--- src/rtl/packet_sink_rx_if.sv ---
// packet_sink_rx_if: word-side packet bus, byte-side stream and status of packet_sink_rx
//   in_valid/in_data/in_byte_enable/in_sop/in_eop : 64-bit word input, no backpressure
//   out_valid/out_data/out_sop/out_eop/out_ready  : byte stream with valid/ready handshake
//   stat_valid/stat_len/stat_err                  : per-packet status pulse
//   overflow                                      : sticky word-drop flag
//   master drives words and out_ready; slave is the receiver
interface packet_sink_rx_if;
    logic        in_valid;
    logic [63:0] in_data;
    logic [7:0]  in_byte_enable;
    logic        in_sop;
    logic        in_eop;
    logic        out_valid;
    logic [7:0]  out_data;
    logic        out_sop;
    logic        out_eop;
    logic        out_ready;
    logic        stat_valid;
    logic [15:0] stat_len;
    logic        stat_err;
    logic        overflow;

    modport master (
        output in_valid, in_data, in_byte_enable, in_sop, in_eop, out_ready,
        input  out_valid, out_data, out_sop, out_eop, stat_valid, stat_len, stat_err, overflow
    );

    modport slave (
        input  in_valid, in_data, in_byte_enable, in_sop, in_eop, out_ready,
        output out_valid, out_data, out_sop, out_eop, stat_valid, stat_len, stat_err, overflow
    );
endinterface

--- src/rtl/packet_sink_rx.sv ---
// packet_sink_rx: checks packet framing, buffers words in a FIFO and serialises them to bytes
//   clk : sole clock, rising edge
//   rst : asynchronous active-high reset
//   bus : packet_sink_rx_if.slave (word input, byte output, status, overflow)
module packet_sink_rx #(
    parameter int FIFO_DEPTH = 8
) (
    input logic             clk,
    input logic             rst,
    packet_sink_rx_if.slave bus
);
    localparam int AW = $clog2(FIFO_DEPTH);
    localparam logic [AW:0] DEPTH_P = FIFO_DEPTH[AW:0];
    localparam logic [0:0] IDLE   = 1'b0;
    localparam logic [0:0] IN_PKT = 1'b1;

    logic [0:0]  state;
    logic [63:0] mem_data [FIFO_DEPTH];
    logic [3:0]  mem_cnt  [FIFO_DEPTH];
    logic        mem_sop  [FIFO_DEPTH];
    logic        mem_eop  [FIFO_DEPTH];
    logic [AW:0] wr_ptr, rd_ptr;
    logic [2:0]  idx;
    logic [15:0] acc_len, base_len, next_len;
    logic        acc_err, base_err;
    logic [16:0] sum;
    logic [7:0]  inv_be;
    logic [3:0]  word_cnt, head_cnt;
    logic [63:0] head_shift;
    logic        full, empty, framed, push, mask_ok, word_err, last_byte, accept;

    always_comb begin
        empty      = wr_ptr == rd_ptr;
        full       = (wr_ptr - rd_ptr) == DEPTH_P;
        inv_be     = ~bus.in_byte_enable;
        // legal masks are MSB-aligned runs of ones: the complement is 2^k-1
        mask_ok    = bus.in_byte_enable != 8'd0 && (inv_be & (inv_be + 8'd1)) == 8'd0;
        word_cnt   = bus.in_eop && mask_ok ? 4'($countones(bus.in_byte_enable)) : 4'd8;
        framed     = bus.in_sop || state == IN_PKT;
        push       = bus.in_valid && framed && !full;
        word_err   = (bus.in_eop && !mask_ok) || full;
        // an sop word always begins a fresh count, even when it aborts an open packet
        base_len   = state == IN_PKT && !bus.in_sop ? acc_len : 16'd0;
        base_err   = state == IN_PKT && !bus.in_sop ? acc_err : 1'b0;
        sum        = {1'b0, base_len} + 17'(word_cnt);
        next_len   = sum[16] ? 16'hFFFF : sum[15:0];
        head_cnt   = mem_cnt[rd_ptr[AW-1:0]];
        last_byte  = {1'b0, idx} == head_cnt - 4'd1;
        accept     = !empty && bus.out_ready;
        head_shift = mem_data[rd_ptr[AW-1:0]] << {idx, 3'b000};
    end

    assign bus.out_valid = !empty;
    assign bus.out_data  = empty ? 8'd0 : head_shift[63:56];
    assign bus.out_sop   = !empty && mem_sop[rd_ptr[AW-1:0]] && idx == 3'd0;
    assign bus.out_eop   = !empty && mem_eop[rd_ptr[AW-1:0]] && last_byte;

    always_ff @(posedge clk) begin
        if (push) begin
            mem_data[wr_ptr[AW-1:0]] <= bus.in_data;
            mem_cnt[wr_ptr[AW-1:0]]  <= word_cnt;
            mem_sop[wr_ptr[AW-1:0]]  <= bus.in_sop;
            mem_eop[wr_ptr[AW-1:0]]  <= bus.in_eop;
        end
    end

    always_ff @(posedge clk or posedge rst) begin
        if (rst) begin
            state          <= IDLE;
            wr_ptr         <= '0;
            rd_ptr         <= '0;
            idx            <= 3'd0;
            acc_len        <= 16'd0;
            acc_err        <= 1'b0;
            bus.stat_valid <= 1'b0;
            bus.stat_len   <= 16'd0;
            bus.stat_err   <= 1'b0;
            bus.overflow   <= 1'b0;
        end else begin
            bus.stat_valid <= 1'b0;
            if (push)
                wr_ptr <= wr_ptr + 1'b1;
            if (bus.in_valid && framed && full)
                bus.overflow <= 1'b1;
            if (accept) begin
                idx <= last_byte ? 3'd0 : idx + 3'd1;
                if (last_byte)
                    rd_ptr <= rd_ptr + 1'b1;
            end
            if (bus.in_valid) begin
                if (!framed) begin
                    bus.stat_valid <= 1'b1;
                    bus.stat_len   <= 16'd0;
                    bus.stat_err   <= 1'b1;
                end else if (state == IN_PKT && bus.in_sop) begin
                    bus.stat_valid <= 1'b1;
                    bus.stat_len   <= acc_len;
                    bus.stat_err   <= 1'b1;
                    acc_len        <= next_len;
                    acc_err        <= word_err;
                    state          <= bus.in_eop ? IDLE : IN_PKT;
                end else if (bus.in_eop) begin
                    bus.stat_valid <= 1'b1;
                    bus.stat_len   <= next_len;
                    bus.stat_err   <= base_err || word_err;
                    state          <= IDLE;
                end else begin
                    acc_len <= next_len;
                    acc_err <= base_err || word_err;
                    state   <= IN_PKT;
                end
            end
        end
    end
endmodule

--- src/flat_wrapper.sv ---
// flat-port wrapper written by rule: the top's interface ports become plain ports
module packet_sink_rx_flat 
#(
    parameter int FIFO_DEPTH = 8
)
  (clk, rst, bus_in_valid, bus_in_data, bus_in_byte_enable, bus_in_sop, bus_in_eop, bus_out_ready, bus_out_valid, bus_out_data, bus_out_sop, bus_out_eop, bus_stat_valid, bus_stat_len, bus_stat_err, bus_overflow);
  packet_sink_rx_if bus_i ();
  input logic clk;
  input logic rst;
  input wire logic [$bits(bus_i.in_valid)-1:0] bus_in_valid;
  input wire logic [$bits(bus_i.in_data)-1:0] bus_in_data;
  input wire logic [$bits(bus_i.in_byte_enable)-1:0] bus_in_byte_enable;
  input wire logic [$bits(bus_i.in_sop)-1:0] bus_in_sop;
  input wire logic [$bits(bus_i.in_eop)-1:0] bus_in_eop;
  input wire logic [$bits(bus_i.out_ready)-1:0] bus_out_ready;
  output wire logic [$bits(bus_i.out_valid)-1:0] bus_out_valid;
  output wire logic [$bits(bus_i.out_data)-1:0] bus_out_data;
  output wire logic [$bits(bus_i.out_sop)-1:0] bus_out_sop;
  output wire logic [$bits(bus_i.out_eop)-1:0] bus_out_eop;
  output wire logic [$bits(bus_i.stat_valid)-1:0] bus_stat_valid;
  output wire logic [$bits(bus_i.stat_len)-1:0] bus_stat_len;
  output wire logic [$bits(bus_i.stat_err)-1:0] bus_stat_err;
  output wire logic [$bits(bus_i.overflow)-1:0] bus_overflow;
  assign bus_i.in_valid = bus_in_valid;
  assign bus_i.in_data = bus_in_data;
  assign bus_i.in_byte_enable = bus_in_byte_enable;
  assign bus_i.in_sop = bus_in_sop;
  assign bus_i.in_eop = bus_in_eop;
  assign bus_i.out_ready = bus_out_ready;
  assign bus_out_valid = bus_i.out_valid;
  assign bus_out_data = bus_i.out_data;
  assign bus_out_sop = bus_i.out_sop;
  assign bus_out_eop = bus_i.out_eop;
  assign bus_stat_valid = bus_i.stat_valid;
  assign bus_stat_len = bus_i.stat_len;
  assign bus_stat_err = bus_i.stat_err;
  assign bus_overflow = bus_i.overflow;
  packet_sink_rx #(.FIFO_DEPTH(FIFO_DEPTH)) u_core (.clk(clk), .rst(rst), .bus(bus_i));
endmodule
--- config.mk ---
export PLATFORM = ihp-sg13g2
export DESIGN_NAME = packet_sink_rx_flat
export DESIGN_NICKNAME = d
export VERILOG_FILES = /design/src/rtl/packet_sink_rx_if.sv /design/src/rtl/packet_sink_rx.sv /design/src/flat_wrapper.sv
export SDC_FILE = /design/constraint.sdc
export NUM_CORES = 1
export LEC_CHECK = 0
export BUFFER_PORTS_ARGS = -buffer_cell sg13g2_buf_4
export CAP_MARGIN = 20
export CORE_AREA = 18 18 369 372
export CTS_CLUSTER_DIAMETER = 150
export CTS_CLUSTER_SIZE = 7
export DETAILED_ROUTE_END_ITERATION = 10
export DIE_AREA = 0 0 387 390
export GPL_ROUTABILITY_DRIVEN = 0
export PLACE_DENSITY = 0.57
export SLEW_MARGIN = 15
export SYNTH_ARGS = -nofsm -noshare
export SYNTH_HDL_FRONTEND = slang
export SYNTH_SLANG_ARGS = --single-unit
--- constraint.sdc ---
create_clock -name clk -period 2.8 [get_ports clk]
set_input_delay 0.28 -clock clk [delete_from_list [all_inputs] [get_ports clk]]
set_output_delay 0.28 -clock clk [all_outputs]
set_load 0.05 [all_outputs]
==> results of run 1 <==
## worst max path at each step
| stage | from | endpoint | slack (ns) | cells past startpoint |
|---|---|---|---|---|
| after global routing | u_core.rd_ptr[2] | bus_out_eop | 0.01 | 8 |
| after global placement | bus_in_byte_enable[0] | u_core.acc_len[12] | 0.29 | 16 |
| after detailed placement | bus_in_byte_enable[0] | u_core.bus.stat_len[7] | 0.22 | 16 |
| after floorplan | u_core.rd_ptr[0] | bus_out_eop | 0.15 | 9 |
| after CTS | u_core.rd_ptr[1] | bus_out_data[5] | 0.1 | 9 |
| final | u_core.rd_ptr[1] | bus_out_data[3] | 0.23 | 8 |
## metrics by stage
stage	std cells	cell area [um^2]	total power, mW	utilization (%)
4_1_cts	2786	63100	37.3	51.3
3_3_place_gp	2672	58000	28.5	47.1
2_1_floorplan	2582	56600	25.7	-
6_report	2786	63200	37.1	51.3
3_5_place_dp	2672	58000	28.6	47.1
5_1_grt	2786	63200	38.6	51.3
## where the power goes
group | internal (mW) | total (mW) | switching, mW
Sequential | 17.2 | 18.5 | 1.39
Combinational | 5.90 | 9.90 | 4.00
Clock | 5.85 | 8.63 | 2.78
Total | 28.9 | 37.1 | 8.18
## layout make-up
class / instances / area [um^2]
clock buffer: 113 / 5130
timing repair buffer: 330 / 3440
inverter: 33 / 180
clock inverter: 1 / 5.44
tie: 560 / 4060
multi-input combinational: 1141 / 20500
sequential: 608 / 29800
fill: 6365 / 60000
## worst reg2reg max path, stage by stage (launching register included)
cell             delay [ns]
sg13g2_dfrbpq_2        0.28
sg13g2_buf_8           0.15
sg13g2_buf_1           0.10
sg13g2_xnor2_1         0.06
sg13g2_nand3_1         0.07
sg13g2_nor2_1          0.12
sg13g2_nor2_1          0.13
sg13g2_and2_1          0.18
sg13g2_nand3_1         0.49
sg13g2_buf_8           0.23
sg13g2_buf_2           0.17
sg13g2_mux2_1          0.16
## kinds of logic after synthesis
logic type             after synthesis  synth area share, %
AND/OR/NAND/NOR                    232                 3.80
buffers and inverters              273                 4.13
XOR/XNOR                            25                0.691
other                                1               0.0138
multiplexers                       730                 31.7
AO/OA/AOI/OAI                      154                 2.90
flip-flops                         608                 56.7
## state kept, by name, summed over array words and instances, names as in the netlist
| name | count |
|---|---|
| u_core.acc_err | 1 |
| u_core.acc_len | 16 |
| u_core.bus.overflow | 1 |
| u_core.bus.stat_err | 1 |
| u_core.bus.stat_len | 16 |
| u_core.bus.stat_valid | 1 |
| u_core.idx | 3 |
| u_core.mem_cnt | 32 |
| u_core.mem_data | 512 |
| u_core.mem_eop | 8 |
| u_core.mem_sop | 8 |
| u_core.rd_ptr | 4 |
| u_core.state | 1 |
| u_core.wr_ptr | 4 |
## synthesized netlist by cell type (all sizes together)
library cell  number
a221oi            13
a21o               4
nand3              9
nor3              23
mux4             171
and4               3
or4                1
a21oi             44
nand2b            14
buf              240
or2                6
xnor2             18
nor2b             16
mux2             559
inv               33
xor2               7
nand4              9
nand3b             5
o21ai             70
and2              20
a22oi             23
tiehi              1
dfrbpq           608
nor2              54
nand2             65
or3                1
nor4               6
## per-layer routing
layer	routed length, um	GRT usage, %	up-vias
Metal5	0	0	-
Metal1	-	-	8986
Metal3	47300	15.0	186
Metal2	51300	19.6	8053
Metal4	976	0.0383	0
==> parameters.txt, run 1 <==
Parameter                              Value

Final layout
  Number of diodes added for antenna fixing    0
  Most common cell after layout, fill and taps aside    sg13g2_dfrbpq_1
  Top library cells by usage in the layout, fill and taps aside    sg13g2_dfrbpq_1, sg13g2_tiehi, sg13g2_mux2_1
  Fin nets    2856
  Share of cells above drive strength 1    10.7%
  Area growth from synthesis to final layout    20.3%

Drt
  Starting DRC count in detailed routing    672
  Routed via count divided by cell count    6.18
  Total via count after detailed routing    17200
  Average wire per cell in the routed design    35.7 um
  Number of search-and-repair iterations in the first detailed-routing pass    4
  Post-route antenna net violation count    0
  Residual DRC count    0
  Overall routed net length    99.6 mm

Die
  Number of top-level pins    108
  Effective utilization at floorplan    42.6%
  Die area    151000 um^2
  Cell Rows    93
  Die width    387 um
  Tapcell Cnt    0
  Height of the die    390 um
  Core area    123000 um^2

Worst setup path
  Ordered list of cells on the worst path    buf_2 > buf_2 > buf_1 > mux4_1 > mux4_1 > mux4_1 > nor2b_1 > buf_4
  Worst Setup Path Type    reg2out
  Top cell by count, worst path    sg13g2_mux4_1
  Family of cells with the greatest summed delay on the critical path    buffers and inverters
  Required time worst endpoint    2.52 ns
  Slowest-stage cell, CP    sg13g2_dfrbpq_1
  R2r setup slk    0.54 ns
  RR Startpoint    u_core.rd_ptr[0]
  Largest stage delay on the critical path    0.30 ns
  Endpoint type of the worst setup path    primary output
  Critical Path AT    2.29 ns
  Combined buffer and inverter count along the critical path    4
  Kind of start point of the critical path    register
  R2R cell count    11
  Largest fanout of any net on the critical path    8
  Terminus of the critical flop-to-flop path    u_core.mem_data[7][15]

Clock network
  Num CTS Buffers    104
  Maximum buffer depth of the clock tree    3
  Clock Sinks    608
  Clk root buf    sg13g2_buf_16
  TritonCTS clock tree    built
  Clock latency on the worst-skew pair    0.35 ns
  Number of gates resized after cts    2
  # Post-CTS Setup Buffers    0
  Hold bufs inserted after CTS    0
  Clock slew at the register clock pins of the worst setup and hold paths    0.02 ns
  Number of H-tree branching levels    4

Hold path
  Hold Crit Class    in2reg
  Endpoint, Worst Hold    u_core.state
  Hold wc startpoint    bus_in_eop
  Cell depth of the worst hold path    2

Global routing
  Total track usage    8.56%
  Antenna violations before repair    0
  Pin count of the biggest net entering global routing    17
  Overall overflow remaining after global route    0
  Vias in the first global route    19200
  Wire length of the first global-routing pass    149 mm

Synthesis
  Netlist area before placement    52500 um^2
  Post-synthesis sequential area ratio    56.7%
  Warnings, synthesis    1
  Dominant cells by area after synthesis    sg13g2_dfrbpq_1, sg13g2_mux2_1, sg13g2_mux4_1, sg13g2_buf_1, sg13g2_o21ai_1
  Number of distinct library cells after synthesis    35
  Register bit count reported by yosys    608
  Share of the synthesized area in the top cell type    56.7%
  Post-synthesis area per instance    26.0 um^2
  Synthesized instance count    2023
  Cell taking the most area after synthesis    sg13g2_dfrbpq_1

STA
  Max frequency    388 MHz
  Total negative setup slack    0 ns
  Period Utilization, post-route    91.9%
  Worst hold slack    0.101 ns
  Worst slew pin tran    0.564 ns
  Number of max-slew violations in the final report    0
  Max transition margin    77.5%
  Number of max-fanout violations in the final report    1
  Final count of hold timing violations    0
  Worst clock skew    0.0147 ns
  Worst Slack Setup Final    0.226 ns
  Final setup violation count    0
  Minimum period implied by the final worst setup slack    2.57 ns
  RSZ-0062 raised after global routing    false

Power and ir drop
  Power density over the cells    587 nW/um^2
  Reported leakage power    4240 nW
  Worst VDD drop    7340 uV

Placement
  Number of I/O port buffers    107
  Detail Placement HPWL    73.4 mm
  Worst setup slack after placement    0.219 ns

Run status
  Status    finished with violations
  Violations in the final reports    fanout limit

Job
  Max Cap Violations    0
Power figures use the tool's default switching activity.
==> run 2: changes to the inputs <==
- CORE_AREA: 18 18 369 372 -> 18 18 410 335
- DIE_AREA: 0 0 387 390 -> 0 0 428 353
==> parameters.txt, run 2 (synthesis results as in run 1) <==
Parameter                              Value

Run status
  Status    finished with violations
  Violations in the final reports    fanout limit

STA
  Total negative setup slack    0 ns
  RSZ-0062 raised after global routing    false
  Minimum period implied by the final worst setup slack    2.60 ns
  Number of max-fanout violations in the final report    1
  Worst clock skew    0.00937 ns
  Worst slew pin tran    0.481 ns
  Final setup violation count    0
  Period Utilization, post-route    93.0%
  Max frequency    384 MHz
  Number of max-slew violations in the final report    0
  Max transition margin    80.8%
  Final count of hold timing violations    0

Die
  Effective utilization at floorplan    42.7%
  Die width    428 um
  Tapcell Cnt    0
  Core area    123000 um^2
  Height of the die    353 um
  Cell Rows    83
  Number of top-level pins    108
  Die area    151000 um^2

Drt
  Number of search-and-repair iterations in the first detailed-routing pass    4
  Overall routed net length    98.2 mm
  Residual DRC count    0
  Average wire per cell in the routed design    35.1 um
  Post-route antenna net violation count    0
  Starting DRC count in detailed routing    658
  Total via count after detailed routing    17200
  Detailed-routed wire length on Metal3    46.9 mm
  Top routing layer used    Metal4
  DR WL Metal4    988 um
  Total routed wire length on the Metal2 layer    50.3 mm
  Routed via count divided by cell count    6.16

Clock network
  Num CTS Buffers    104
  Clock Sinks    608
  Clk root buf    sg13g2_buf_16
  Number of H-tree branching levels    4
  Hold bufs inserted after CTS    0
  Clock latency on the worst-skew pair    0.35 ns
  Maximum buffer depth of the clock tree    3
  TritonCTS clock tree    built
  Clock slew at the register clock pins of the worst setup and hold paths    0.02 ns

Worst setup path
  Required time worst endpoint    2.52 ns
  Family of cells with the greatest summed delay on the critical path    buffers and inverters
  Slowest-stage cell, CP    sg13g2_a221oi_1
  Largest stage delay on the critical path    0.40 ns
  Largest fanout of any net on the critical path    8
  Worst Setup Path Type    reg2out
  Critical Path AT    2.32 ns
  Combined buffer and inverter count along the critical path    4
  Ordered list of cells on the worst path    buf_4 > buf_8 > buf_1 > mux4_1 > mux2_1 > a221oi_1 > a221oi_1 > buf_4
  Endpoint type of the worst setup path    primary output
  Kind of start point of the critical path    register

Final layout
  Number of diodes added for antenna fixing    0
  Most common cell after layout, fill and taps aside    sg13g2_dfrbpq_1
  Share of cells above drive strength 1    11.4%
  Largest register FFs    512
  Fin nets    2867
  Top library cells by usage in the layout, fill and taps aside    sg13g2_dfrbpq_1, sg13g2_tiehi, sg13g2_mux2_1
  Area growth from synthesis to final layout    20.8%
  Non-filler instance count after layout    2797

Global routing
  Wire length of the first global-routing pass    148 mm
  Overall overflow remaining after global route    0
  Pin count of the biggest net entering global routing    17
  Vias in the first global route    19400
  Total track usage    8.43%
  Antenna violations before repair    0

Power and ir drop
  Reported leakage power    4220 nW
  Power density over the cells    585 nW/um^2
  Worst VDD drop    10400 uV

Placement
  Detail Placement HPWL    72.9 mm
  Number of I/O port buffers    107
  Cell count after placement    2683

Job
  Max Cap Violations    0

Hold path
  Hold Crit Class    in2reg
[run 2: cell types whose count changed in the layout (fill, tap and decap cells not counted), sizes merged]
| cell | change |
|---|---|
| buf | +11 |
[run 2: what timing repair did]
item / 4_1_cts / 5_1_grt
setup buffers: 0 / 0
resized for setup: 0 / 2
setup endpoints to repair: 0 / 5
[run 2: final timing paths]
path / cells past startpoint / slack [ns] / startpoint / to
min in group asynchronous: 2 / 0.27 / rst / u_core.wr_ptr[3]
setup / recovery: 8 / 0.20 / u_core.rd_ptr[0] / bus_out_data[2]
setup reg to reg: 12 / 0.27 / u_core.rd_ptr[0] / u_core.mem_data[1][27]
max in group asynchronous: 5 / 1.82 / rst / u_core.acc_len[3]
hold reg to reg: 2 / 0.28 / u_core.mem_cnt[1][0] / u_core.mem_cnt[1][0]
hold / removal: 2 / 0.14 / bus_in_valid / u_core.state
[run 2: cell type report]
type | instances | area [um^2]
multi-input cells | 1141 | 20500
repair buffers | 341 | 3710
inverters | 33 | 180
tie cells | 560 | 4060
fillers | 6330 | 59500
clock inverters | 1 | 5.44
flip-flops and latches | 608 | 29800
clock buffers | 113 | 5130
[run 2: power breakdown]
group	switching, mW	total (mW)	internal (mW)
Clock	2.78	8.63	5.85
Combinational	3.98	9.95	5.97
Sequential	1.38	18.5	17.2
Total	8.14	37.1	29.0
[run 2: stage by stage]
| stage | power (mW) | util [%] | hold WS, ns | instance area [um^2] | setup WS [ns] |
|---|---|---|---|---|---|
| 6_report | 37.1 | 51.6 | 0.140 | 63400 | 0.197 |
| 5_1_grt | 38.6 | 51.6 | 0.0550 | 63400 | 0.0149 |
| 4_1_cts | 37.4 | 51.6 | 0.0585 | 63400 | 0.0798 |
| 3_5_place_dp | 28.7 | 47.4 | 0.276 | 58300 | 0.217 |
| 3_3_place_gp | 28.6 | 47.4 | 0.271 | 58300 | 0.285 |
| 2_1_floorplan | 25.7 | - | 0.262 | 56600 | 0.155 |
[run 2: metal layers]
metal	up-vias	GRT usage, %
Metal1	9016	-
Metal2	8011	19.3
Metal3	198	14.7
Metal4	0	0.0303
Metal5	-	0
==> run 3: changes to the inputs <==
- BUFFER_PORTS_ARGS: -buffer_cell sg13g2_buf_4 -> unset
- DONT_BUFFER_PORTS: unset -> 1
- PLACE_DENSITY: 0.57 -> 0.56
==> parameters.txt, run 3 (synthesis results as in run 1) <==
Parameter                              Value

Run status
  Status    finished with violations
  Violations in the final reports    fanout limit

Clock network
  TritonCTS clock tree    built
  Clock Sinks    608
  Clock slew at the register clock pins of the worst setup and hold paths    0.03 ns
  Num CTS Buffers    104
  Number of H-tree branching levels    4
  Clk root buf    sg13g2_buf_16
  Clock latency on the worst-skew pair    0.35 ns
  Maximum buffer depth of the clock tree    3

STA
  Max transition margin    81.0%
  Number of max-fanout violations in the final report    1
  Period Utilization, post-route    93.1%
  Worst hold slack    0.0676 ns
  Worst clock skew    0.00715 ns
  Final count of hold timing violations    0
  Final setup violation count    0
  Max frequency    384 MHz
  Worst slew pin tran    0.476 ns
  RSZ-0062 raised after global routing    false
  Total negative setup slack    0 ns
  Minimum period implied by the final worst setup slack    2.61 ns
  Number of max-slew violations in the final report    0

Final layout
  Top library cells by usage in the layout, fill and taps aside    sg13g2_dfrbpq_1, sg13g2_tiehi, sg13g2_mux2_1
  Area taken by flip-flops and latches    29800 um^2
  Most common cell after layout, fill and taps aside    sg13g2_dfrbpq_1
  Layout fillers    6303
  Number of diodes added for antenna fixing    0
  Multi-input combinational cell area    20500 um^2
  Share of cells above drive strength 1    8.09%
  Area growth from synthesis to final layout    21.0%
  Fin nets    2850
  Largest register FFs    512

Global routing
  Pin count of the biggest net entering global routing    22
  Metal2 Track Usage GR    19.3%
  Wire length of the first global-routing pass    150 mm
  GRT busiest layer    Metal2
  Overall overflow remaining after global route    0
  Vias in the first global route    19200
  Total track usage    8.66%
  Global-route track usage on Metal4    0%
  Antenna violations before repair    0
  Metal3 track demand over resource in global routing    15.6%

Die
  Core area    123000 um^2
  Number of top-level pins    108
  Effective utilization at floorplan    42.7%
  Height of the die    353 um
  Die area    151000 um^2
  Die width    428 um
  Tapcell Cnt    0
  Cell Rows    83

Drt
  Number of search-and-repair iterations in the first detailed-routing pass    4
  Overall routed net length    103 mm
  Routed via count divided by cell count    6.20
  Residual DRC count    0
  Starting DRC count in detailed routing    632
  Total via count after detailed routing    17200
  Post-route antenna net violation count    0
  Average wire per cell in the routed design    37.2 um

Power and ir drop
  Worst VDD drop    6110 uV
  Share of power burned in registers    49.9%
  Combinational power share    26.9%
  Internal power    29.0 mW
  Power density over the cells    587 nW/um^2
  Clock group share of total power    23.2%
  Reported leakage power    4220 nW
  Fraction of power spent switching nets    22.2%
  Net switching component of the power    8.29 mW

Hold path
  Hold Crit Class    in2reg

Worst setup path
  Required time worst endpoint    2.52 ns
  Kind of start point of the critical path    register
  Worst Setup Path Type    reg2out
  Endpoint type of the worst setup path    primary output
  Critical Path AT    2.33 ns
  Largest fanout of any net on the critical path    8

Job
  Max Cap Violations    0

Placement
  Detail Placement HPWL    73.9 mm
  Number of I/O port buffers    0
-- run 3: changes by cell type in the layout (fill, tap and decap cells not counted), sizes merged --
cell / before / now
buf: 454 / 340
dlygate4sd3: 0 / 97
-- run 3: final cells by class --
cell class	count	share of cell area, %
clock inverter	1	0.00857
multi-input combinational	1141	32.3
timing repair buffer	324	6.04
sequential	608	46.9
clock buffer	113	8.07
inverter	33	0.283
tie	560	6.40
-- run 3: power groups by stage --
| stage | Combinational [mW] | Sequential [mW] | Clock (mW) |
|---|---|---|---|
| 4_1_cts | 10.1 | 18.6 | 8.72 |
| 6_report | 10.1 | 18.6 | 8.65 |
| 2_1_floorplan | 7.61 | 18.1 | 0 |
| 3_5_place_dp | 9.94 | 18.7 | 0 |
| 5_1_grt | 10.8 | 18.9 | 9.05 |
| 3_3_place_gp | 9.89 | 18.6 | 0 |
-- run 3: critical path, stage by stage, from the launching register on --
cell and delay, ns:
sg13g2_dfrbpq_1 0.33, sg13g2_buf_4 0.21, sg13g2_buf_4 0.17, sg13g2_buf_2 0.23
sg13g2_mux4_1 0.28, sg13g2_mux4_1 0.30, sg13g2_mux4_1 0.23, sg13g2_nor2b_1 0.11
sg13g2_buf_8 0.12
-- run 3: worst paths after layout --
path / start / to / slack, ns / cells past startpoint
max: u_core.rd_ptr[0] / bus_out_data[1] / 0.19 / 8
min: bus_in_data[54] / u_core.mem_data[7][54] / 0.07 / 1
max reg2reg: u_core.state / u_core.acc_len[0] / 0.61 / 11
min reg2reg: u_core.mem_cnt[1][1] / u_core.mem_cnt[1][1] / 0.28 / 2
max in group asynchronous: rst / u_core.bus.overflow / 1.83 / 4
min in group asynchronous: rst / u_core.acc_len[7] / 0.22 / 1
-- run 3: routing by layer --
layer	routed length [um]	vias up
Metal4	861	2
Metal2	51600	8109
Metal5	4	-
Metal1	-	8964
Metal3	51000	163
-- run 3: what timing repair did --
action,4_1_cts,5_1_grt
resized for setup,0,4
setup endpoints to repair,0,5
hold buffers,43,54
endpoints found under the hold margin,170,143
setup buffers,0,0
-- run 3: per-stage QoR --
| stage | power, mW | area, um^2 | setup slack (ns) | instances | util, % |
|---|---|---|---|---|---|
| after floorplan | 25.7 | 56600 | 0.155 | 2582 | - |
| after global placement | 28.5 | 56800 | 0.325 | 2569 | 46.2 |
| after detailed placement | 28.7 | 56800 | 0.246 | 2569 | 46.2 |
| after CTS | 37.5 | 62600 | 0.0972 | 2726 | 51.0 |
| after global routing | 38.7 | 63500 | 0.00456 | 2780 | 51.7 |
| final | 37.3 | 63500 | 0.194 | 2780 | 51.7 |
